The PDK used here is IHP SG13G2 with a modified .lib file: the timing, capacitance and power values were changed, while the .lef, .gds and wire RC files are unchanged. All results below are for the modified .lib, and differ from what the original PDK gives.

==> config.mk <==
export PLATFORM = ihp-sg13g2
export DESIGN_NAME = stage_decode
export DESIGN_NICKNAME = d
export VERILOG_FILES = /design/src/rtl/processor_pkg.sv /design/src/rtl/reg_file.sv /design/src/rtl/stage_decode.sv
export SDC_FILE = /design/constraint.sdc
export NUM_CORES = 1
export LEC_CHECK = 0
export BUFFER_PORTS_ARGS = -buffer_cell sg13g2_buf_4
export CAP_MARGIN = 10
export CORE_MARGIN = 22
export CORE_UTILIZATION = 24
export CTS_CLUSTER_SIZE = 6
export DETAILED_ROUTE_END_ITERATION = 8
export LIB_FILES = /design/modified/sg13g2_stdcell_typ_1p20V_25C.lib
export PLACE_DENSITY = 0.4
export SYNTH_ARGS = -nofsm -noshare
export SYNTH_HDL_FRONTEND = slang
export SYNTH_SLANG_ARGS = --single-unit
==> constraint.sdc <==
create_clock -name clk -period 9.35 [get_ports clk]
set_clock_uncertainty 0.2 [all_clocks]
set_input_delay 1.4025 -clock clk [delete_from_list [all_inputs] [get_ports clk]]
set_output_delay 1.4025 -clock clk [all_outputs]
set_load 0.1 [all_outputs]
==> src/rtl/processor_pkg.sv <==
// Shared pipeline constants, instruction field layout and decode helpers.
package processor_pkg;

  localparam int unsigned DBITS = 32;
  localparam int unsigned REGS  = 16;
  localparam int unsigned RBITS = 4;

  localparam logic [3:0] OP_ALUR   = 4'h0;
  localparam logic [3:0] OP_BRANCH = 4'h2;
  localparam logic [3:0] OP_STORE  = 4'h5;
  localparam logic [3:0] OP_LOAD   = 4'h9;

  localparam logic [DBITS-1:0] INST_HALT = 32'h0000_dead;

  // Low bit of each instruction field
  localparam int unsigned OP_LSB  = 28;
  localparam int unsigned FN_LSB  = 24;
  localparam int unsigned RD_LSB  = 20;
  localparam int unsigned RS1_LSB = 16;
  localparam int unsigned RS2_LSB = 12;
  localparam int unsigned IMM_LSB = 0;
  localparam int unsigned IMM_W   = 16;

  typedef struct packed {
    logic             valid;
    logic [DBITS-1:0] pc;
    logic [3:0]       op;
    logic [3:0]       fn;
    logic [RBITS-1:0] rd;
    logic [DBITS-1:0] rs1_val;
    logic [DBITS-1:0] rs2_val;
    logic [DBITS-1:0] imm;
    logic             wr_reg;
    logic             is_load;
  } id_bundle_t;

  function automatic logic [DBITS-1:0] sext_imm(input logic [DBITS-1:0] inst);
    logic [IMM_W-1:0] imm;
    imm = inst[IMM_LSB +: IMM_W];
    return {{(DBITS - IMM_W){imm[IMM_W-1]}}, imm};
  endfunction

  // Opcodes whose rs2 field is a real register operand
  function automatic logic reads_rs2(input logic [3:0] op);
    return (op == OP_ALUR) || (op == OP_STORE) || (op == OP_BRANCH);
  endfunction

endpackage

==> src/rtl/reg_file.sv <==
// 2-read 1-write register file, no reset on contents.
// DECODE_WB_BYPASS_EN: same-cycle write data is forwarded to matching reads.
module reg_file #(
  parameter int unsigned DBITS = 32,
  parameter int unsigned REGS  = 16,
  localparam int unsigned RBITS = $clog2(REGS)
) (
  input  logic             clk_i,
  input  logic [RBITS-1:0] ra1_i,
  input  logic [RBITS-1:0] ra2_i,
  output logic [DBITS-1:0] rd1_o,
  output logic [DBITS-1:0] rd2_o,
  input  logic             we_i,
  input  logic [RBITS-1:0] wa_i,
  input  logic [DBITS-1:0] wd_i
);

  logic [DBITS-1:0] regs_q [REGS];

  always_ff @(posedge clk_i) begin
    if (we_i) begin
      regs_q[wa_i] <= wd_i;
    end
  end

  always_comb begin
    rd1_o = regs_q[ra1_i];
    rd2_o = regs_q[ra2_i];
`ifdef DECODE_WB_BYPASS_EN
    if (we_i && (wa_i == ra1_i)) rd1_o = wd_i;
    if (we_i && (wa_i == ra2_i)) rd2_o = wd_i;
`endif
  end

endmodule

==> src/rtl/stage_decode.sv <==
// Decode stage: IF/ID register, decode, register read, ID/EX register, load-use stall.
// Optional DECODE_WB_BYPASS_EN enables write-before-read in the register file.
module stage_decode
  import processor_pkg::*;
(
  input  logic             clk,
  input  logic             reset,
  input  logic [DBITS-1:0] if_pc,
  input  logic [DBITS-1:0] if_inst,
  input  logic             flush,
  input  logic             wb_en,
  input  logic [RBITS-1:0] wb_rd,
  input  logic [DBITS-1:0] wb_data,
  output logic             pc_stay,
  output logic             id_valid,
  output logic [DBITS-1:0] id_pc,
  output logic [3:0]       id_op,
  output logic [3:0]       id_fn,
  output logic [RBITS-1:0] id_rd,
  output logic [DBITS-1:0] id_rs1_val,
  output logic [DBITS-1:0] id_rs2_val,
  output logic [DBITS-1:0] id_imm,
  output logic             id_wr_reg,
  output logic             id_is_load
);

  logic             ifid_valid_q, ifid_valid_d;
  logic [DBITS-1:0] ifid_pc_q, ifid_pc_d;
  logic [DBITS-1:0] ifid_inst_q, ifid_inst_d;
  id_bundle_t       id_q, id_d, dec;

  logic [3:0]       op;
  logic [RBITS-1:0] rs1, rs2;
  logic [DBITS-1:0] rs1_val, rs2_val;
  logic             stall;

  assign op  = ifid_inst_q[OP_LSB +: 4];
  assign rs1 = ifid_inst_q[RS1_LSB +: RBITS];
  assign rs2 = ifid_inst_q[RS2_LSB +: RBITS];

  reg_file #(
    .DBITS(DBITS),
    .REGS (REGS)
  ) u_reg_file (
    .clk_i(clk),
    .ra1_i(rs1),
    .ra2_i(rs2),
    .rd1_o(rs1_val),
    .rd2_o(rs2_val),
    .we_i (wb_en),
    .wa_i (wb_rd),
    .wd_i (wb_data)
  );

  always_comb begin
    dec         = '0;
    dec.valid   = ifid_valid_q && (ifid_inst_q != INST_HALT);
    dec.pc      = ifid_pc_q;
    dec.op      = op;
    dec.fn      = ifid_inst_q[FN_LSB +: 4];
    dec.rd      = ifid_inst_q[RD_LSB +: RBITS];
    dec.rs1_val = rs1_val;
    dec.rs2_val = rs2_val;
    dec.imm     = sext_imm(ifid_inst_q);
    dec.wr_reg  = dec.valid && (op != OP_STORE) && (op != OP_BRANCH);
    dec.is_load = dec.valid && (op == OP_LOAD);
  end

  // Reset clears id_q asynchronously, which drops the stall with it
  assign stall = id_q.valid && id_q.is_load && ifid_valid_q &&
                 ((id_q.rd == rs1) || ((id_q.rd == rs2) && reads_rs2(op)));
  assign pc_stay = stall && !flush;

  always_comb begin
    ifid_valid_d = 1'b1;
    ifid_pc_d    = if_pc;
    ifid_inst_d  = if_inst;
    id_d         = dec;
    if (flush) begin
      ifid_valid_d = 1'b0;
      id_d.valid   = 1'b0;
      id_d.wr_reg  = 1'b0;
      id_d.is_load = 1'b0;
    end else if (stall) begin
      ifid_valid_d = ifid_valid_q;
      ifid_pc_d    = ifid_pc_q;
      ifid_inst_d  = ifid_inst_q;
      id_d.valid   = 1'b0;
      id_d.wr_reg  = 1'b0;
      id_d.is_load = 1'b0;
    end
  end

  always_ff @(posedge clk or posedge reset) begin
    if (reset) begin
      ifid_valid_q <= 1'b0;
      ifid_pc_q    <= '0;
      ifid_inst_q  <= '0;
      id_q         <= '0;
    end else begin
      ifid_valid_q <= ifid_valid_d;
      ifid_pc_q    <= ifid_pc_d;
      ifid_inst_q  <= ifid_inst_d;
      id_q         <= id_d;
    end
  end

  assign id_valid   = id_q.valid;
  assign id_pc      = id_q.pc;
  assign id_op      = id_q.op;
  assign id_fn      = id_q.fn;
  assign id_rd      = id_q.rd;
  assign id_rs1_val = id_q.rs1_val;
  assign id_rs2_val = id_q.rs2_val;
  assign id_imm     = id_q.imm;
  assign id_wr_reg  = id_q.wr_reg;
  assign id_is_load = id_q.is_load;

endmodule

==> ihp-sg13g2_excerpts/config.mk <==
# Some lines of ihp-sg13g2/config.mk
# The design's config.mk overrides what is set with ?=.
export DONT_USE_CELLS += \
sg13g2_lgcp_1 \
sg13g2_sighold \
sg13g2_slgcp_1 \
sg13g2_dfrbp_2
export CORE_MARGIN ?= 17.5
export PLACE_DENSITY ?= 0.65
export MIN_ROUTING_LAYER    ?= Metal2
export MAX_ROUTING_LAYER    ?= Metal5
==> ihp-sg13g2_excerpts/tech.lef <==
# Some lines of ihp-sg13g2/lef/sg13g2_tech.lef
LAYER Metal2
  TYPE ROUTING ;
  DIRECTION VERTICAL ;
  PITCH 0.48 ;
  WIDTH 0.20 ;
END Metal2
LAYER Metal3
  TYPE ROUTING ;
  DIRECTION HORIZONTAL ;
  PITCH 0.42 ;
  WIDTH 0.20 ;
END Metal3
LAYER Metal4
  TYPE ROUTING ;
  DIRECTION VERTICAL ;
  PITCH 0.48 ;
  WIDTH 0.20 ;
END Metal4
LAYER Metal5
  TYPE ROUTING ;
  DIRECTION HORIZONTAL ;
  PITCH 0.42 ;
  WIDTH 0.20 ;
END Metal5
# Some lines of ihp-sg13g2/lef/sg13g2_stdcell.lef
SITE CoreSite
  CLASS CORE ;
  SIZE 0.48 BY 3.78 ;
END CoreSite
==> ihp-sg13g2_excerpts/setRC.tcl <==
# Some lines of ihp-sg13g2/setRC.tcl
# Resistance in kohm and capacitance in pF, per um of wire. Final timing uses extracted values instead.
set_layer_rc -layer Metal2 -resistance 2.53519E-03 -capacitance 1.69121E-04
set_layer_rc -layer Metal3 -resistance 1.54329E-03 -capacitance 1.82832E-04
set_layer_rc -layer Metal4 -resistance 6.31424E-04 -capacitance 1.66454E-04
set_layer_rc -layer Metal5 -resistance 6.84051E-04 -capacitance 8.57431E-05
set_wire_rc -signal -resistance 2.07259E-03 -capacitance 1.73072E-04
set_wire_rc -clock -resistance 2.48603E-03 -capacitance 1.44812E-04
==> ihp-sg13g2_excerpts/modified/cells.lib <==
/* modified .lib (not the original values) */
/* Excerpt of the modified library that the flow read. It holds, for a selection of cell families,
   the type with the most instances after synthesis of run 1. It also covers part of the worst setup
   path after layout of run 1. Some of that path's arcs have their delay table, with only the index
   points near the path's slews and loads. Of an arc's conditions, only those that set its delay on
   the path are kept. Further tables are examples, with their first few index points only.
   Everything else is left out. */
/* /design/modified/sg13g2_stdcell_typ_1p20V_25C.lib (modified) */
library (sg13g2_stdcell_typ_1p20V_25C) {
  delay_model : table_lookup;
  capacitive_load_unit (1,pf);
  leakage_power_unit : "1pW";
  time_unit : "1ns";
  voltage_unit : "1V";
  nom_voltage : 1.2;
  power_lut_template (POWER_7x7ds1) {
    variable_1 : input_transition_time;
    variable_2 : total_output_net_capacitance;
  }
  lu_table_template (TIMING_DELAY_7x7ds1) {
    variable_1 : input_net_transition;
    variable_2 : total_output_net_capacitance;
  }
  power_lut_template (passive_POWER_7x1ds1) {
    variable_1 : input_transition_time;
  }
  cell (sg13g2_a21oi_1) {
    area : 9.072;
    cell_leakage_power : 67.5414;
    pin (Y) {
      direction : "output";
      function : "!((A1*A2)+B1)";
      timing () {
        related_pin : "B1";
        timing_sense : negative_unate;
        timing_type : combinational;
        when : "(A1 * !A2)";
        cell_rise (TIMING_DELAY_7x7ds1) {
          index_1 ("0.0186, 0.0966");
          index_2 ("0.001, 0.0234");
          values ( \
            "0.0601824, 0.24192", \
            "0.0972049, 0.289842" \
          );
        }
      }
    }
    pin (A1) {
      direction : "input";
      capacitance : 0.00298378;
    }
    pin (A2) {
      direction : "input";
      capacitance : 0.003019;
    }
    pin (B1) {
      direction : "input";
      capacitance : 0.00284951;
    }
  }
  cell (sg13g2_and2_1) {
    area : 9.072;
    cell_leakage_power : 127.977;
    pin (X) {
      direction : "output";
      function : "(A*B)";
      timing () {
        related_pin : "A";
        timing_sense : positive_unate;
        timing_type : combinational;
        cell_rise (TIMING_DELAY_7x7ds1) {
          index_1 ("0.0186, 0.0966");
          index_2 ("0.001, 0.0234");
          values ( \
            "0.0841978, 0.171554", \
            "0.125079, 0.213671" \
          );
        }
      }
    }
    pin (A) {
      direction : "input";
      capacitance : 0.00305107;
    }
    pin (B) {
      direction : "input";
      capacitance : 0.00304334;
    }
  }
  cell (sg13g2_buf_1) {
    area : 7.2576;
    cell_leakage_power : 51.849;
    pin (X) {
      direction : "output";
      function : "A";
      internal_power () {
        related_pin : "A";
        rise_power (POWER_7x7ds1) {
          index_1 ("0.0186, 0.0966");
          index_2 ("0.001, 0.0234");
          values ( \
            "0.00520012, 0.00557322", \
            "0.00495318, 0.00525899" \
          );
        }
      }
    }
    pin (A) {
      direction : "input";
      capacitance : 0.00205968;
    }
  }
  cell (sg13g2_buf_4) {
    area : 14.5152;
    pin (X) {
      direction : "output";
      function : "A";
      timing () {
        related_pin : "A";
        timing_sense : positive_unate;
        timing_type : combinational;
        cell_rise (TIMING_DELAY_7x7ds1) {
          index_1 ("0.0966, 0.174");
          index_2 ("0.0936, 0.156");
          values ( \
            "0.168525, 0.207501", \
            "0.196987, 0.235813" \
          );
        }
        cell_fall (TIMING_DELAY_7x7ds1) {
          index_1 ("0.0186, 0.0966");
          index_2 ("0.001, 0.0936");
          values ( \
            "0.0555757, 0.112715", \
            "0.0888621, 0.146899" \
          );
        }
      }
    }
    pin (A) {
      direction : "input";
      capacitance : 0.00336896;
    }
  }
  cell (sg13g2_dfrbpq_1) {
    area : 48.9888;
    cell_leakage_power : 306.31;
    pin (Q) {
      direction : "output";
      function : "IQ";
      timing () {
        related_pin : "CLK";
        timing_sense : non_unate;
        timing_type : rising_edge;
        cell_rise (TIMING_DELAY_7x7ds1) {
          index_1 ("0.0186, 0.0966, 0.174");
          index_2 ("0.001, 0.0234, 0.039");
          values ( \
            "0.154749, 0.21934, 0.262223", \
            "0.191944, 0.257105, 0.300103", \
            "0.217356, 0.282398, 0.325384" \
          );
        }
      }
    }
    pin (CLK) {
      direction : "input";
      capacitance : 0.00299125;
      internal_power () {
        rise_power (passive_POWER_7x1ds1) {
          index_1 ("0.0186, 0.0966");
          values ( \
            "0.0125934, 0.012153" \
          );
        }
      }
    }
    pin (D) {
      direction : "input";
      capacitance : 0.00153319;
    }
    pin (RESET_B) {
      direction : "input";
      capacitance : 0.00549359;
    }
    ff (IQ,IQN) {
      clear : "RESET_B'";
      clocked_on : "CLK";
      next_state : "D";
    }
  }
  cell (sg13g2_inv_1) {
    area : 5.4432;
    cell_leakage_power : 31.5016;
    pin (Y) {
      direction : "output";
      function : "!(A)";
      timing () {
        related_pin : "A";
        timing_sense : negative_unate;
        timing_type : combinational;
        cell_rise (TIMING_DELAY_7x7ds1) {
          index_1 ("0.0186, 0.0966, 0.174");
          index_2 ("0.001, 0.0234, 0.039");
          values ( \
            "0.0197421, 0.081501, 0.123012", \
            "0.0382401, 0.122284, 0.165448", \
            "0.0474809, 0.154589, 0.202788" \
          );
        }
      }
    }
    pin (A) {
      direction : "input";
      capacitance : 0.00341227;
    }
  }
  cell (sg13g2_mux2_1) {
    area : 18.144;
    cell_leakage_power : 165.047;
    pin (X) {
      direction : "output";
      function : "(!S*A0)+(S*A1)";
      timing () {
        related_pin : "A0";
        timing_sense : positive_unate;
        timing_type : combinational;
        cell_rise (TIMING_DELAY_7x7ds1) {
          index_1 ("0.0186, 0.0966");
          index_2 ("0.001, 0.0234, 0.039");
          values ( \
            "0.0940926, 0.1782, 0.231068", \
            "0.136389, 0.220893, 0.273875" \
          );
        }
      }
      internal_power () {
        related_pin : "S";
        rise_power (POWER_7x7ds1) {
          index_1 ("0.0186, 0.0966");
          index_2 ("0.001, 0.0234, 0.039");
          values ( \
            "0.00853216, 0.00888993, 0.00891578", \
            "0.0084463, 0.00878593, 0.00884082" \
          );
        }
      }
    }
    pin (A0) {
      direction : "input";
      capacitance : 0.00272494;
    }
    pin (A1) {
      direction : "input";
      capacitance : 0.00282692;
    }
    pin (S) {
      direction : "input";
      capacitance : 0.0049493;
    }
  }
  cell (sg13g2_nand2_1) {
    area : 7.2576;
    pin (Y) {
      direction : "output";
      function : "!(A*B)";
      timing () {
        related_pin : "A";
        timing_sense : negative_unate;
        timing_type : combinational;
        cell_fall (TIMING_DELAY_7x7ds1) {
          index_1 ("0.0966, 0.174");
          index_2 ("0.001, 0.0234");
          values ( \
            "0.0550484, 0.172223", \
            "0.0684036, 0.209246" \
          );
        }
      }
    }
    pin (A) {
      direction : "input";
      capacitance : 0.00300137;
    }
    pin (B) {
      direction : "input";
      capacitance : 0.00309724;
    }
  }
  cell (sg13g2_nand2b_1) {
    area : 9.072;
    cell_leakage_power : 117.042;
    pin (Y) {
      direction : "output";
      function : "!(!A_N*B)";
    }
    pin (A_N) {
      direction : "input";
      capacitance : 0.00233187;
    }
    pin (B) {
      direction : "input";
      capacitance : 0.00314638;
    }
  }
  cell (sg13g2_nor2_1) {
    area : 7.2576;
    cell_leakage_power : 56.388;
    pin (Y) {
      direction : "output";
      function : "!(A+B)";
    }
    pin (A) {
      direction : "input";
      capacitance : 0.00304068;
    }
    pin (B) {
      direction : "input";
      capacitance : 0.00291906;
    }
  }
  cell (sg13g2_nor2b_1) {
    area : 9.072;
    pin (Y) {
      direction : "output";
      function : "!(A+!B_N)";
      timing () {
        related_pin : "A";
        timing_sense : negative_unate;
        timing_type : combinational;
        cell_rise (TIMING_DELAY_7x7ds1) {
          index_1 ("0.0186, 0.0966");
          index_2 ("0.001, 0.0234");
          values ( \
            "0.0307301, 0.146237", \
            "0.0506811, 0.176923" \
          );
        }
      }
    }
    pin (A) {
      direction : "input";
      capacitance : 0.00292348;
    }
    pin (B_N) {
      direction : "input";
      capacitance : 0.00226593;
    }
  }
  cell (sg13g2_o21ai_1) {
    area : 9.072;
    cell_leakage_power : 107.644;
    pin (Y) {
      direction : "output";
      function : "!((A1+A2)*B1)";
      timing () {
        related_pin : "A1";
        timing_sense : negative_unate;
        timing_type : combinational;
        cell_rise (TIMING_DELAY_7x7ds1) {
          index_1 ("0.0186, 0.0966");
          index_2 ("0.001, 0.0234, 0.039");
          values ( \
            "0.0768677, 0.257171, 0.380632", \
            "0.109651, 0.294437, 0.418223" \
          );
        }
      }
    }
    pin (A1) {
      direction : "input";
      capacitance : 0.003911;
    }
    pin (A2) {
      direction : "input";
      capacitance : 0.0038751;
    }
    pin (B1) {
      direction : "input";
      capacitance : 0.00372317;
    }
  }
  cell (sg13g2_or2_1) {
    area : 9.072;
    cell_leakage_power : 76.9797;
    pin (X) {
      direction : "output";
      function : "(A+B)";
      timing () {
        related_pin : "A";
        timing_sense : positive_unate;
        timing_type : combinational;
        cell_rise (TIMING_DELAY_7x7ds1) {
          index_1 ("0.0186, 0.0966");
          index_2 ("0.001, 0.0234, 0.039");
          values ( \
            "0.0586214, 0.127235, 0.172405", \
            "0.0972716, 0.166429, 0.211655" \
          );
        }
      }
    }
    pin (A) {
      direction : "input";
      capacitance : 0.00291312;
    }
    pin (B) {
      direction : "input";
      capacitance : 0.0027106;
    }
  }
  cell (sg13g2_tiehi) {
    area : 7.2576;
    cell_leakage_power : 56.3241;
    pin (L_HI) {
      direction : "output";
      function : "1";
    }
  }
  cell (sg13g2_xor2_1) {
    area : 14.5152;
    cell_leakage_power : 177.424;
    pin (X) {
      direction : "output";
      function : "(A^B)";
      timing () {
        related_pin : "A";
        timing_sense : non_unate;
        timing_type : combinational;
        cell_rise (TIMING_DELAY_7x7ds1) {
          index_1 ("0.0186, 0.0966");
          index_2 ("0.001, 0.0234, 0.039");
          values ( \
            "0.0828039, 0.26884, 0.396257", \
            "0.123149, 0.315511, 0.443342" \
          );
        }
      }
    }
    pin (A) {
      direction : "input";
      capacitance : 0.00528565;
    }
    pin (B) {
      direction : "input";
      capacitance : 0.00472476;
    }
  }
}
The following results are with the modified .lib, not the original.
Word level (Yosys, flattened, before mapping)
Memories as Yosys holds them, arrays and structs flattened. A register that Yosys moved wholly into a read port is not among the register bits. Cells that the tools add are included. W data, S select, Z words.

Register bits after elaboration: 128. Latch bits: 0. Output and inout port bits: 144. Memory bits (read-only): 0. Memories: 1. Bits in writable memories: 512.

Eq/ne operators: 9. Bitwise logic cells: 0. Divide/modulo/power cells: 0. $add $sub $neg: 0. Order comparisons: 0. Shift-type cells: 0. Mux-type cells: 12. Reductions and logical operators: 14. Multiply operators: 0.

Memory list: u_reg_file.regs_q (depth 16, width 32, read ports 2, clocked after memory_dff 2, write ports 1, line reg_file.sv:18) `logic [DBITS-1:0] regs_q [REGS];`.

Operators with widths (number): $mux W32 (4); $ne A32 B16 Y1 const B (1); $logic_and A1 B1 Y1 (9); $eq A4 B4 Y1 (2); $mux W1 (6); $eq A4 B2 Y1 const B (1); $eq A4 B3 Y1 const B (1); $eq A4 B4 Y1 const B (1); $logic_not A4 Y1 (1); $mux W2 (2); $ne A4 B2 Y1 const B (1); $ne A4 B3 Y1 const B (1); $logic_or A1 B1 Y1 (3); $ne A2 B2 Y1 const B (1); $logic_not A1 Y1 (1).

Depth between registers and ports, before layout
Gate-level depths: netlist of run 1.

Word-level depth: 8. Depth in mapped cells: 9. Depth with buffers taken out: 5.

Hierarchy
Synthesis of run 1 repeated with hierarchy kept, for this count alone.

Cells, all modules: 2054. Area, all modules: 62319.8 µm².

Modules (own cells, without submodules): reg_file (cells an instance 1733, instances 1, area each 50936.3 µm²); stage_decode (cells an instance 321, instances 1, area each 11383.5 µm²).

Worst setup path after synthesis of run 1
OpenSTA, ideal clock, no wires.

Kind: input-to-output. Start: input port flush. End: output port pc_stay. Slack: 5.327 ns. Stages on the path: 3. Data arrival time: 2.420 ns. Required time: 7.747 ns. Path buffers: 0. Cell sequence: nor2b_1 nand2_1 a21oi_1.

Word-level cells in the longest chain between the ends: 2.

Ends and longest elaborated chain: start: declaration (line stage_decode.sv:10) `input logic flush,`; $logic_not A1 Y1 (line stage_decode.sv:72) `assign pc_stay = stall && !flush;`; $logic_and A1 B1 Y1 (line stage_decode.sv:72); end: declaration (line stage_decode.sv:14) `output logic pc_stay,`.

Every way passes these cells.

Worst setup path in the final report of run 1
Same ends and word-level chain as after synthesis.

Cells and area after synthesis of run 1, for the excerpt's cell types
Instances and area: dfrbpq_1 (number 704, area 34488.1 µm²); mux2_1 (number 659, area 11956.9 µm²); buf_1 (number 216, area 1567.6 µm²); o21ai_1 (number 152, area 1378.9 µm²); nand2b_1 (number 82, area 743.9 µm²); a21oi_1 (number 65, area 589.7 µm²); nor2_1 (number 56, area 406.4 µm²); nand2_1 (number 45, area 326.6 µm²); nor2b_1 (number 39, area 353.8 µm²); xor2_1 (number 6, area 87.1 µm²); buf_4 (number 5, area 72.6 µm²); and2_1 (number 5, area 45.4 µm²); inv_1 (number 4, area 21.8 µm²); or2_1 (number 3, area 27.2 µm²); tiehi (number 1, area 7.3 µm²); types not in the excerpt (15) (number 342, area 9669.3 µm²); all cells (number 2384, area 61742.6 µm²).

Slew, load and delay along the final worst setup path of run 1
Loads are pin plus wire capacitance. Wire resistance can move a delay away from a plain table lookup.

Kind: input-to-output. Arrival at the input port: 1.4025 ns.

Arcs: buf_4 (pins A -> X, edges fall -> fall, wire delay to the input 0.0002 ns, slew at the input 0.0004 ns, output load 0.0096 pF, arc delay 0.0531 ns); nor2b_1 (pins A -> Y, edges fall -> rise, wire delay to the input 0.0000 ns, slew at the input 0.0194 ns, output load 0.0133 pF, arc delay 0.0943 ns); nand2_1 (pins A -> Y, edges rise -> fall, wire delay to the input 0.0001 ns, slew at the input 0.1077 ns, output load 0.0080 pF, arc delay 0.0945 ns); a21oi_1 (pins B1 -> Y, edges fall -> rise, wire delay to the input 0.0000 ns, slew at the input 0.0719 ns, output load 0.0072 pF, arc delay 0.1374 ns); buf_4 (pins A -> X, edges rise -> rise, wire delay to the input 0.0001 ns, slew at the input 0.1226 ns, output load 0.1150 pF, arc delay 0.1889 ns).

Data arrival time: 1.9754 ns. Required time: 7.7475 ns. Slack: 5.7721 ns.

The following results are with the modified .lib, not the original.
==> impl_metrics.json, run 1 <==
{
  "relSlewSlack_pct": 68.2,
  "p_leak_nw": 11100,
  "violations": "hold timing, fanout limit",
  "instances_no_fill": 3379,
  "startpoint": "flush",
  "clkLatencyLatePin_ns": 0.37,
  "finalHoldViolCount": 3,
  "dr.first_iter.drc_count": 746,
  "wl_metal4_mm": 1.12,
  "clockBufferDepth": 4,
  "fmax_mhz": 279,
  "drt-vias-per-instance": 6.32,
  "critPathArrivalTime_ns": 1.98,
  "whs_ns": -0.00204,
  "die_y_microns": 551,
  "topRoutingLayerUsed": "Metal4",
  "layout-drive-gt1-share_pct": 12.6,
  "place_congestion": 0.526,
  "avgSynthCellArea_sq_um": 25.9,
  "yosysSeqAreaShare_pct": 55.9,
  "crit_path_end_kind": "output port",
  "htree_levels": 5,
  "numClockSinks": 704,
  "wire_per_inst_microns": 45.3,
  "gr-total-overflow": 0,
  "dpl.hpwl_mm": 114,
  "drt_first_pass_iters": 4,
  "seqPwrFrac_pct": 53.7,
  "start_util_pct": 24.0,
  "final_cell_area_sq_mm": 0.0768,
  "p_int_w": 0.00864,
  "antenna_found_initial": 3,
  "num_vias": 21400,
  "worst_pin_slew_ns": 0.797,
  "rsz0062_at_grt": "no",
  "slew_viol_final": 0,
  "metal3_length_mm": 79.9,
  "r2r_start": "ifid_inst_q[14]$_DFFE_PP0P_",
  "power_density_mw_per_mm2": 140,
  "r2r_cells": 15,
  "setup_violations": 0,
  "r2r_slack_ns": 5.96,
  "comb_power_share_pct": 12.2,
  "drc": 0,
  "cap_violations": 0,
  "crit_fanout": 3,
  "portBuffers": 247,
  "min_period_ns": 3.58,
  "top_register": "u_reg_file.regs_q",
  "post-cts-setup-buffer-count": 0,
  "grt_pass1_vias": 23900,
  "cts-root-buf": "buf_16",
  "fillers": 16400,
  "start_kind": "input pin",
  "synth.distinct_cells": 30,
  "fanout_violations": 1,
  "power_frac_clock_pct": 34.1,
  "path_clk_slew_ns": 0.02,
  "largest_register_ffs": 512,
  "outcome": "finished with violations",
  "switching_share_pct": 19.6,
  "grt_max_degree": 17,
  "grt_usage_pct": 6.45,
  "wl_metal2_mm": 72.1,
  "die_area_sq_mm": 0.304,
  "fin_setup_tns_ns": 0,
  "min_path_type": "flip-flop to flip-flop",
  "routed_wirelength_mm": 153,
  "core_sq_mm": 0.257,
  "netlist_instances": 2384,
  "worst_ep_required_time_ns": 7.75,
  "nets": 3473,
  "peakVddDrop_v": 0.00382,
  "crit_type": "input pin to output port",
  "dp_cells": 3192,
  "postRouteAntennaNets": 0,
  "r2r-end": "id_rs2_val[6]$_DFF_PP0_",
  "switching_power_w": 0.00212,
  "yosys_warnings": 1,
  "num_rows": 134,
  "cts_made_buffers": 167,
  "grt_pass1_wl_mm": 216,
  "syn_to_final_growth_pct": 24.4,
  "syn_area_sq_mm": 0.0617,
  "pin_count": 248,
  "cp-endpoint": "pc_stay",
  "post_dp_cell_area_sq_mm": 0.0686,
  "cts_tree": "done",
  "die_w_microns": 551,
  "ys_ff_latch": 704,
  "tap_cells": 0,
  "period_share_pct": 38.3
}
Yosys cell counts (all sizes together):
| cell | count | area [sq um] |
|---|---|---|
| buf | 275 | 2770 |
| nand3b | 2 | 25.4 |
| xor2 | 6 | 87.1 |
| and3 | 1 | 12.7 |
| a221oi | 25 | 363 |
| or2 | 3 | 27.2 |
| nand4 | 5 | 54.4 |
| xnor2 | 1 | 14.5 |
| nor3 | 11 | 99.8 |
| tiehi | 1 | 7.26 |
| nand2b | 82 | 744 |
| nor2b | 39 | 354 |
| and2 | 5 | 45.4 |
| dfrbpq | 704 | 34500 |
| a22oi | 38 | 412 |
| mux4 | 196 | 7470 |
| mux2 | 659 | 12000 |
| nand2 | 45 | 327 |
| nor2 | 56 | 406 |
| nand3 | 4 | 36.3 |
| nor4 | 3 | 32.7 |
| or4 | 1 | 14.5 |
| o21ai | 152 | 1380 |
| a21oi | 65 | 590 |
| inv | 5 | 29.0 |
final cells by class:
class                      count  area, sq um  area share (%)
clock inverter                 1         10.9          0.0142
tie                          512         3720            4.84
sequential                   704        34500            44.9
timing repair buffer         580         6070            7.91
clock buffer                 177         8030            10.5
inverter                       5         29.0          0.0378
antenna                        1         5.44         0.00709
multi-input combinational   1399        24500            31.8
power groups by stage:
stage	sequential (W)	combinational, W	clock (W)
2_1_floorplan	0.00595	0.000775	0
3_3_place_gp	0.00580	0.00132	0
3_5_place_dp	0.00582	0.00132	0
4_1_cts	0.00579	0.00134	0.00370
5_1_grt	0.00584	0.00142	0.00384
6_report	0.00579	0.00132	0.00367
worst min path at each step:
| stage | end | cells past startpoint | from |
|---|---|---|---|
| 2_1_floorplan | id_imm[12]$_DFF_PP0_ | 0 | ifid_inst_q[12]$_DFFE_PP0P_ |
| 3_3_place_gp | id_pc[12]$_DFF_PP0_ | 0 | ifid_pc_q[12]$_DFFE_PP0P_ |
| 3_5_place_dp | id_pc[10]$_DFF_PP0_ | 0 | ifid_pc_q[10]$_DFFE_PP0P_ |
| 4_1_cts | id_pc[13]$_DFF_PP0_ | 0 | ifid_pc_q[13]$_DFFE_PP0P_ |
| 5_1_grt | id_pc[8]$_DFF_PP0_ | 0 | ifid_pc_q[8]$_DFFE_PP0P_ |
| 6_report | id_pc[1]$_DFF_PP0_ | 0 | ifid_pc_q[1]$_DFFE_PP0P_ |
layer usage:
metal   track usage (%)  vias up
Metal5                0        -
Metal4           0.0231        0
Metal3             12.2      145
Metal2             13.6    10200
Metal1                -    11000
per-stage QoR:
step	utilization (%)	setup WS, ns	total power (W)	hold slack [ns]
after floorplan	-	4.17	0.00673	-0.0102
after global placement	26.7	5.57	0.00712	-0.00622
after detailed placement	26.7	5.58	0.00714	-0.00550
after CTS	29.9	5.77	0.0108	0.000234
after global routing	29.9	5.56	0.0111	0.00332
final	29.9	5.77	0.0108	-0.00204
cells by family (layout without fill, tap and decap cells):
logic type	count (synthesis)	after routing	synth area share [%]
AOI/OAI and AO/OA	280	280	4.44
xor gates and xnor gates	7	7	0.165
buffers and inverters	280	763	4.53
DFF	704	704	55.9
muxes	855	855	31.5
other	1	513	0.0118
and+or+nand+nor	257	257	3.53
layout by cell type (no fill, tap or decap), drive strengths merged:
master       Yosys  routed
antennanp        0       1
inv              5       6
nand2           45      45
nand3            4       4
a22oi           38      38
or2              3       3
nor2b           39      39
a221oi          25      25
nor3            11      11
or4              1       1
tiehi            1     512
dlygate4sd3      0       8
o21ai          152     152
nand3b           2       2
nand4            5       5
mux2           659     659
nand2b          82      82
xor2             6       6
nor4             3       3
buf            275     749
a21oi           65      65
dfrbpq         704     704
and2             5       5
and3             1       1
mux4           196     196
nor2            56      56
xnor2            1       1
worst max-delay path, stage by stage:
cell     delay (ns)
buf_4          0.05
nor2b_1        0.09
nand2_1        0.09
a21oi_1        0.14
buf_4          0.19
what timing repair did:
item | 4_1_cts | 5_1_grt
hold endpoints to repair | 8 | 0
resized for setup | 0 | 0
hold buffers | 8 | 0
No activity file was read; power rests on OpenSTA's default activity.
==> run 2, diff against run 1 <==
- clock period: 9.35 -> 3.45 ns (I/O delays scaled with it)
The following results are with the modified .lib, not the original.
==> run 2 against run 1 <==
Critical path type is now flip-flop to flip-flop; wire length is 3.5% higher; sequential power grew to 2.7 times the previous value; clock-buffer cell count stayed put; utilization is 0.11 points higher; clock power grew to 2.7 times the previous value; combinational power grew to 2.7 times the previous value; setup slack worse by 4.8 ns; first-iteration DRC count is 24% higher; via count is 0.80% higher; register-to-register slack worse by 5.0 ns; the run still ends with hold timing, fanout limit unresolved.
==> impl_metrics.json, run 2 (same netlist as run 1, synthesis figures left out) <==
{
  "drt_first_pass_iters": 4,
  "place_congestion": 0.525,
  "syn_to_final_growth_pct": 24.8,
  "gr-max-usage-layer": "Metal2",
  "fin_setup_tns_ns": 0,
  "worst_pin_slew_ns": 0.854,
  "power_frac_clock_pct": 34.0,
  "die_w_microns": 551,
  "gr-usage-metal3_pct": 12.8,
  "switching_power_w": 0.00573,
  "grt_max_degree": 17,
  "outcome": "finished with violations",
  "power_w": 0.0292,
  "crit_path_end_kind": "flip-flop",
  "largest_register_ffs": 512,
  "tap_cells": 0,
  "seqPwrFrac_pct": 53.9,
  "switching_share_pct": 19.6,
  "finalHoldViolCount": 4,
  "final_core_util_pct": 30.0,
  "fillers": 16400,
  "power_density_mw_per_mm2": 378,
  "violations": "hold timing, fanout limit",
  "hp-start": "ifid_pc_q[27]$_DFFE_PP0P_",
  "cts-root-buf": "buf_16",
  "cts.repair.resized": 0,
  "layout-drive-gt1-share_pct": 13.8,
  "start_util_pct": 24.0,
  "fmax_mhz": 406,
  "comb_power_share_pct": 12.2,
  "antenna-diode-count": 0,
  "fanout_violations": 1,
  "min_period_ns": 2.46,
  "r2r_start": "ifid_inst_q[14]$_DFFE_PP0P_",
  "setup_violations": 0,
  "dr.first_iter.drc_count": 923,
  "gr-usage-metal4_pct": 0.00136,
  "grt_use_metal2_pct": 14.0,
  "hold_depth": 0,
  "crit_type": "flip-flop to flip-flop",
  "num_rows": 134,
  "period_share_pct": 71.4,
  "grt_pass1_wl_mm": 222,
  "r2r-end": "id_rs2_val[4]$_DFF_PP0_",
  "core_sq_mm": 0.257,
  "relSlewSlack_pct": 65.9,
  "r2r_cells": 10,
  "htree_levels": 5,
  "antenna_found_initial": 1,
  "die_area_sq_mm": 0.304,
  "clkLatencyLatePin_ns": 0.36,
  "die_y_microns": 551,
  "clockBufferDepth": 4,
  "layout_commonest_cell": "dfrbpq_1",
  "postRouteAntennaNets": 0,
  "drt-vias-per-instance": 6.33,
  "dpl.hpwl_mm": 118,
  "nets": 3497,
  "cts_made_buffers": 167,
  "rsz0062_at_grt": "no",
  "portBuffers": 247,
  "pin_count": 248,
  "cts_tree": "done",
  "worst_ep_required_time_ns": 3.46,
  "cap_violations": 0,
  "crit_fanout": 8,
  "final_cell_mix": "704 x dfrbpq_1, 659 x mux2_1, 512 x tiehi, 307 x buf_1, 251 x buf_4",
  "dp_cells": 3218,
  "slew_viol_final": 0,
  "r2r_slack_ns": 0.99,
  "numClockSinks": 704,
  "num_vias": 21500,
  "gr-total-overflow": 0,
  "peakVddDrop_v": 0.00654,
  "min_path_type": "flip-flop to flip-flop",
  "start_kind": "flip-flop",
  "instances_no_fill": 3402,
  "min_to": "id_pc[27]$_DFF_PP0_",
  "grt_usage_pct": 6.67,
  "grt_pass1_vias": 24100,
  "drc": 0,
  "wire_per_inst_microns": 46.6,
  "path_clk_slew_ns": 0.02,
  "p_int_w": 0.0234,
  "p_leak_nw": 11100,
  "top_register": "u_reg_file.regs_q",
  "routed_wirelength_mm": 159,
  "whs_ns": -0.00127,
  "critPathArrivalTime_ns": 2.48
}
-- run 2: cell count changes in the layout (fill, tap and decap cells not counted) --
| cell | change |
|---|---|
| inv_1 | -1 |
| buf_1 | -18 |
| buf_8 | +2 |
| dlygate4sd3_1 | -2 |
| buf_2 | +38 |
| antennanp | -1 |
| buf_4 | +4 |
| inv_2 | +1 |
-- run 2: per-layer routing --
metal / share of wire [%] / routed length [microns]
Metal2: 47 / 73700
Metal4: 0.63 / 1010
Metal3: 53 / 83600
Metal5: 0.083 / 132
-- run 2: worst max-delay path, cell delays in order (launching register included) --
cell      delay, ns
dfrbpq_1       0.31
buf_2          0.18
buf_1          0.12
buf_1          0.20
buf_1          0.20
buf_1          0.22
buf_1          0.20
o21ai_1        0.12
a221oi_1       0.28
a22oi_1        0.20
o21ai_1        0.08
-- run 2: layout make-up --
| class | instances | area, sq um | share of cell area (%) |
|---|---|---|---|
| flip-flops and latches | 704 | 34500 | 44.7 |
| inverters | 5 | 30.8 | 0.0400 |
| tie cells | 512 | 3720 | 4.82 |
| clock buffers | 177 | 8030 | 10.4 |
| multi-input cells | 1399 | 24500 | 31.7 |
| clock inverters | 1 | 10.9 | 0.0141 |
| repair buffers | 604 | 6360 | 8.25 |
-- run 2: timing repair --
action | CTS | global route
hold buffers | 5 | 1
setup buffers | 0 | 0
endpoints found under the hold margin | 5 | 1
-- run 2: stage by stage --
step | worst slack [ns] | instance area, sq um
4_1_cts | 0.919 | 77100
6_report | 0.987 | 77100
3_3_place_gp | 0.911 | 68900
5_1_grt | 0.750 | 77100
3_5_place_dp | 0.879 | 68900
2_1_floorplan | 0.817 | 65500
-- run 2: how the worst max path moves through the flow --
stage	start	slack, ns	cells after the start	end
6_report	ifid_inst_q[14]$_DFFE_PP0P_	0.99	10	id_rs2_val[4]$_DFF_PP0_
3_5_place_dp	wb_rd[0]	0.88	5	u_reg_file.regs_q[10][11]$_DFFE_PP_
3_3_place_gp	wb_rd[0]	0.91	5	u_reg_file.regs_q[7][12]$_DFFE_PP_
2_1_floorplan	reset	0.82	1	id_fn[0]$_DFF_PP0_
4_1_cts	ifid_inst_q[15]$_DFFE_PP0P_	0.92	5	pc_stay
5_1_grt	ifid_inst_q[14]$_DFFE_PP0P_	0.75	10	id_rs2_val[4]$_DFF_PP0_
-- run 2: power by group through the flow --
stage               Clock, W  Combinational (W)  Sequential (W)
CTS                   0.0100            0.00358          0.0157
finish               0.00991            0.00355          0.0157
global route          0.0104            0.00381          0.0159
global placement           0            0.00355          0.0158
floorplan                  0            0.00210          0.0161
detailed placement         0            0.00355          0.0158
==> run 3, diff against run 2 <==
- clock period: 3.45 -> 2.55 ns (I/O delays scaled with it)
The following results are with the modified .lib, not the original.
==> run 3 against run 2 <==
The flow still finishes with violations (hold timing, fanout limit); sequential power rose by 36%; sequential cell count stayed put; final cell count grew 3.5%; setup slack got worse by 0.67 ns; utilization up 0.76 points; register-to-register slack worse by 0.67 ns; power increased by 35%; highest routed layer unchanged.
==> impl_metrics.json, run 3 (same netlist as run 1, synthesis figures left out) <==
{
  "metal3_length_mm": 83.9,
  "antenna-diode-count": 0,
  "routed_wirelength_mm": 159,
  "cts.repair.resized": 0,
  "dp_cells": 3240,
  "cap_violations": 0,
  "place_congestion": 0.523,
  "gr-total-overflow": 0,
  "clkLatencyLatePin_ns": 0.36,
  "numClockSinks": 704,
  "dr.first_iter.drc_count": 867,
  "min_period_ns": 2.23,
  "power_density_mw_per_mm2": 500,
  "slowest_stage": "dfrbpq_1",
  "layout-drive-gt1-share_pct": 14.7,
  "portBuffers": 247,
  "die_w_microns": 551,
  "finalHoldViolCount": 3,
  "violations": "hold timing, fanout limit",
  "drt_first_pass_iters": 4,
  "nets": 3617,
  "drt-vias-per-instance": 6.25,
  "die_y_microns": 551,
  "cts_made_buffers": 167,
  "seqPwrFrac_pct": 53.8,
  "outcome": "finished with violations",
  "comb_power_share_pct": 12.4,
  "path_clk_slew_ns": 0.02,
  "pin_count": 248,
  "worst_pin_slew_ns": 0.663,
  "peakVddDrop_v": 0.00728,
  "power_frac_clock_pct": 33.8,
  "cts-root-buf": "buf_16",
  "period_share_pct": 87.4,
  "crit_family": "buffers and inverters",
  "cts_tree": "done",
  "dpl.hpwl_mm": 119,
  "worst_ep_required_time_ns": 2.56,
  "switching_share_pct": 19.5,
  "core_sq_mm": 0.257,
  "p_leak_nw": 11000,
  "cp_common_cell": "buf_1",
  "relSlewSlack_pct": 73.6,
  "min_path_type": "flip-flop to flip-flop",
  "final_cell_mix": "704 x dfrbpq_1, 659 x mux2_1, 512 x tiehi, 286 x buf_1, 268 x buf_4",
  "htree_levels": 5,
  "start_util_pct": 24.0,
  "p_int_w": 0.0318,
  "grt_pass1_wl_mm": 225,
  "crit_path_end_kind": "flip-flop",
  "wl_metal4_mm": 1.42,
  "wire_per_inst_microns": 45.2,
  "num_vias": 22000,
  "postRouteAntennaNets": 0,
  "worst-path-buf-inv": 5,
  "setup_violations": 0,
  "tap_cells": 0,
  "cpPeakStageDelay_ns": 0.31,
  "antenna_found_initial": 3,
  "grt_usage_pct": 6.74,
  "whs_ns": -0.00188,
  "crit_chain": "buf_1, buf_1, buf_1, buf_1, buf_1, o21ai_1, a221oi_1, a22oi_1, o21ai_1",
  "drc": 0,
  "grt_max_degree": 17,
  "num_rows": 134,
  "start_kind": "flip-flop",
  "crit_fanout": 8,
  "critPathArrivalTime_ns": 2.24,
  "largest_register_ffs": 512,
  "wl_metal2_mm": 74.0,
  "instances_no_fill": 3522,
  "crit_type": "flip-flop to flip-flop",
  "fmax_mhz": 449,
  "top_register": "u_reg_file.regs_q",
  "switching_power_w": 0.00772,
  "clockBufferDepth": 4,
  "fanout_violations": 1,
  "die_area_sq_mm": 0.304,
  "fillers": 16200,
  "grt_pass1_vias": 24700,
  "syn_to_final_growth_pct": 28.0,
  "rsz0062_at_grt": "no",
  "slew_viol_final": 0,
  "fin_setup_tns_ns": 0,
  "layout_commonest_cell": "dfrbpq_1"
}
run 3: cell types whose count changed in the layout (fill, tap and decap cells not counted), sizes merged:
cell	delta
buf	+24
dlygate4sd3	+96
run 3: power groups by stage:
stage          logic [W]  registers, W  clock network, W
2_1_floorplan    0.00284        0.0218                 0
3_3_place_gp     0.00480        0.0213                 0
3_5_place_dp     0.00480        0.0214                 0
4_1_cts          0.00494        0.0213            0.0135
5_1_grt          0.00526        0.0215            0.0140
6_report         0.00489        0.0213            0.0134
run 3: per-layer routing:
| layer | GRT usage, % | part of all wire, % | up-vias |
|---|---|---|---|
| Metal1 | - | - | 11300 |
| Metal2 | 14.2 | 46 | 10500 |
| Metal3 | 12.8 | 53 | 225 |
| Metal4 | 0.0231 | 0.89 | 4 |
| Metal5 | 0 | 0.017 | - |
run 3: layout make-up:
cell class              instances  area (sq um)  area share, %
clock buffers                 177          8030           10.2
clock inverters                 1          10.9         0.0138
multi-input cells            1399         24500           30.9
tie cells                     512          3720           4.70
flip-flops and latches        704         34500           43.6
repair buffers                724          8310           10.5
inverters                       5          30.8         0.0390
run 3: path summary, 6_finish.rpt:
check | start | cells past startpoint | endpoint | slack, ns
worst max-delay path | ifid_inst_q[14]$_DFFE_PP0P_ | 9 | id_rs2_val[4]$_DFF_PP0_ | 0.32
worst min-delay path | ifid_pc_q[23]$_DFFE_PP0P_ | 0 | id_pc[23]$_DFF_PP0_ | -0.002
worst max register to register | ifid_inst_q[14]$_DFFE_PP0P_ | 9 | id_rs2_val[4]$_DFF_PP0_ | 0.32
worst min register to register | ifid_pc_q[23]$_DFFE_PP0P_ | 0 | id_pc[23]$_DFF_PP0_ | -0.002
max in group asynchronous | reset | 5 | ifid_inst_q[19]$_DFFE_PP0P_ | 1.38
min in group asynchronous | reset | 3 | ifid_pc_q[0]$_DFFE_PP0P_ | 0.25
run 3: timing repair:
item,CTS,global route
setup buffers,0,2
endpoints found under the setup margin,0,1
hold buffers,102,0
hold endpoints to repair,139,0
run 3: worst reg2reg max path: stages, from the launching register on:
cell and delay (ns):
dfrbpq_1 0.31, buf_1 0.21, buf_1 0.13, buf_1 0.16
buf_1 0.20, buf_1 0.20, o21ai_1 0.13, a221oi_1 0.28
a22oi_1 0.19, o21ai_1 0.07
run 3: stage by stage:
stage	hold WS [ns]	utilization (%)	worst slack, ns	power [W]	instance area [sq um]
2_1_floorplan	-0.0102	-	0.0515	0.0246	65500
3_3_place_gp	-0.00390	27.0	0.297	0.0261	69300
3_5_place_dp	-0.00486	27.0	0.333	0.0262	69300
4_1_cts	0.000369	30.8	0.0520	0.0397	79000
5_1_grt	0.00398	30.8	0.113	0.0407	79000
6_report	-0.00188	30.8	0.321	0.0395	79000
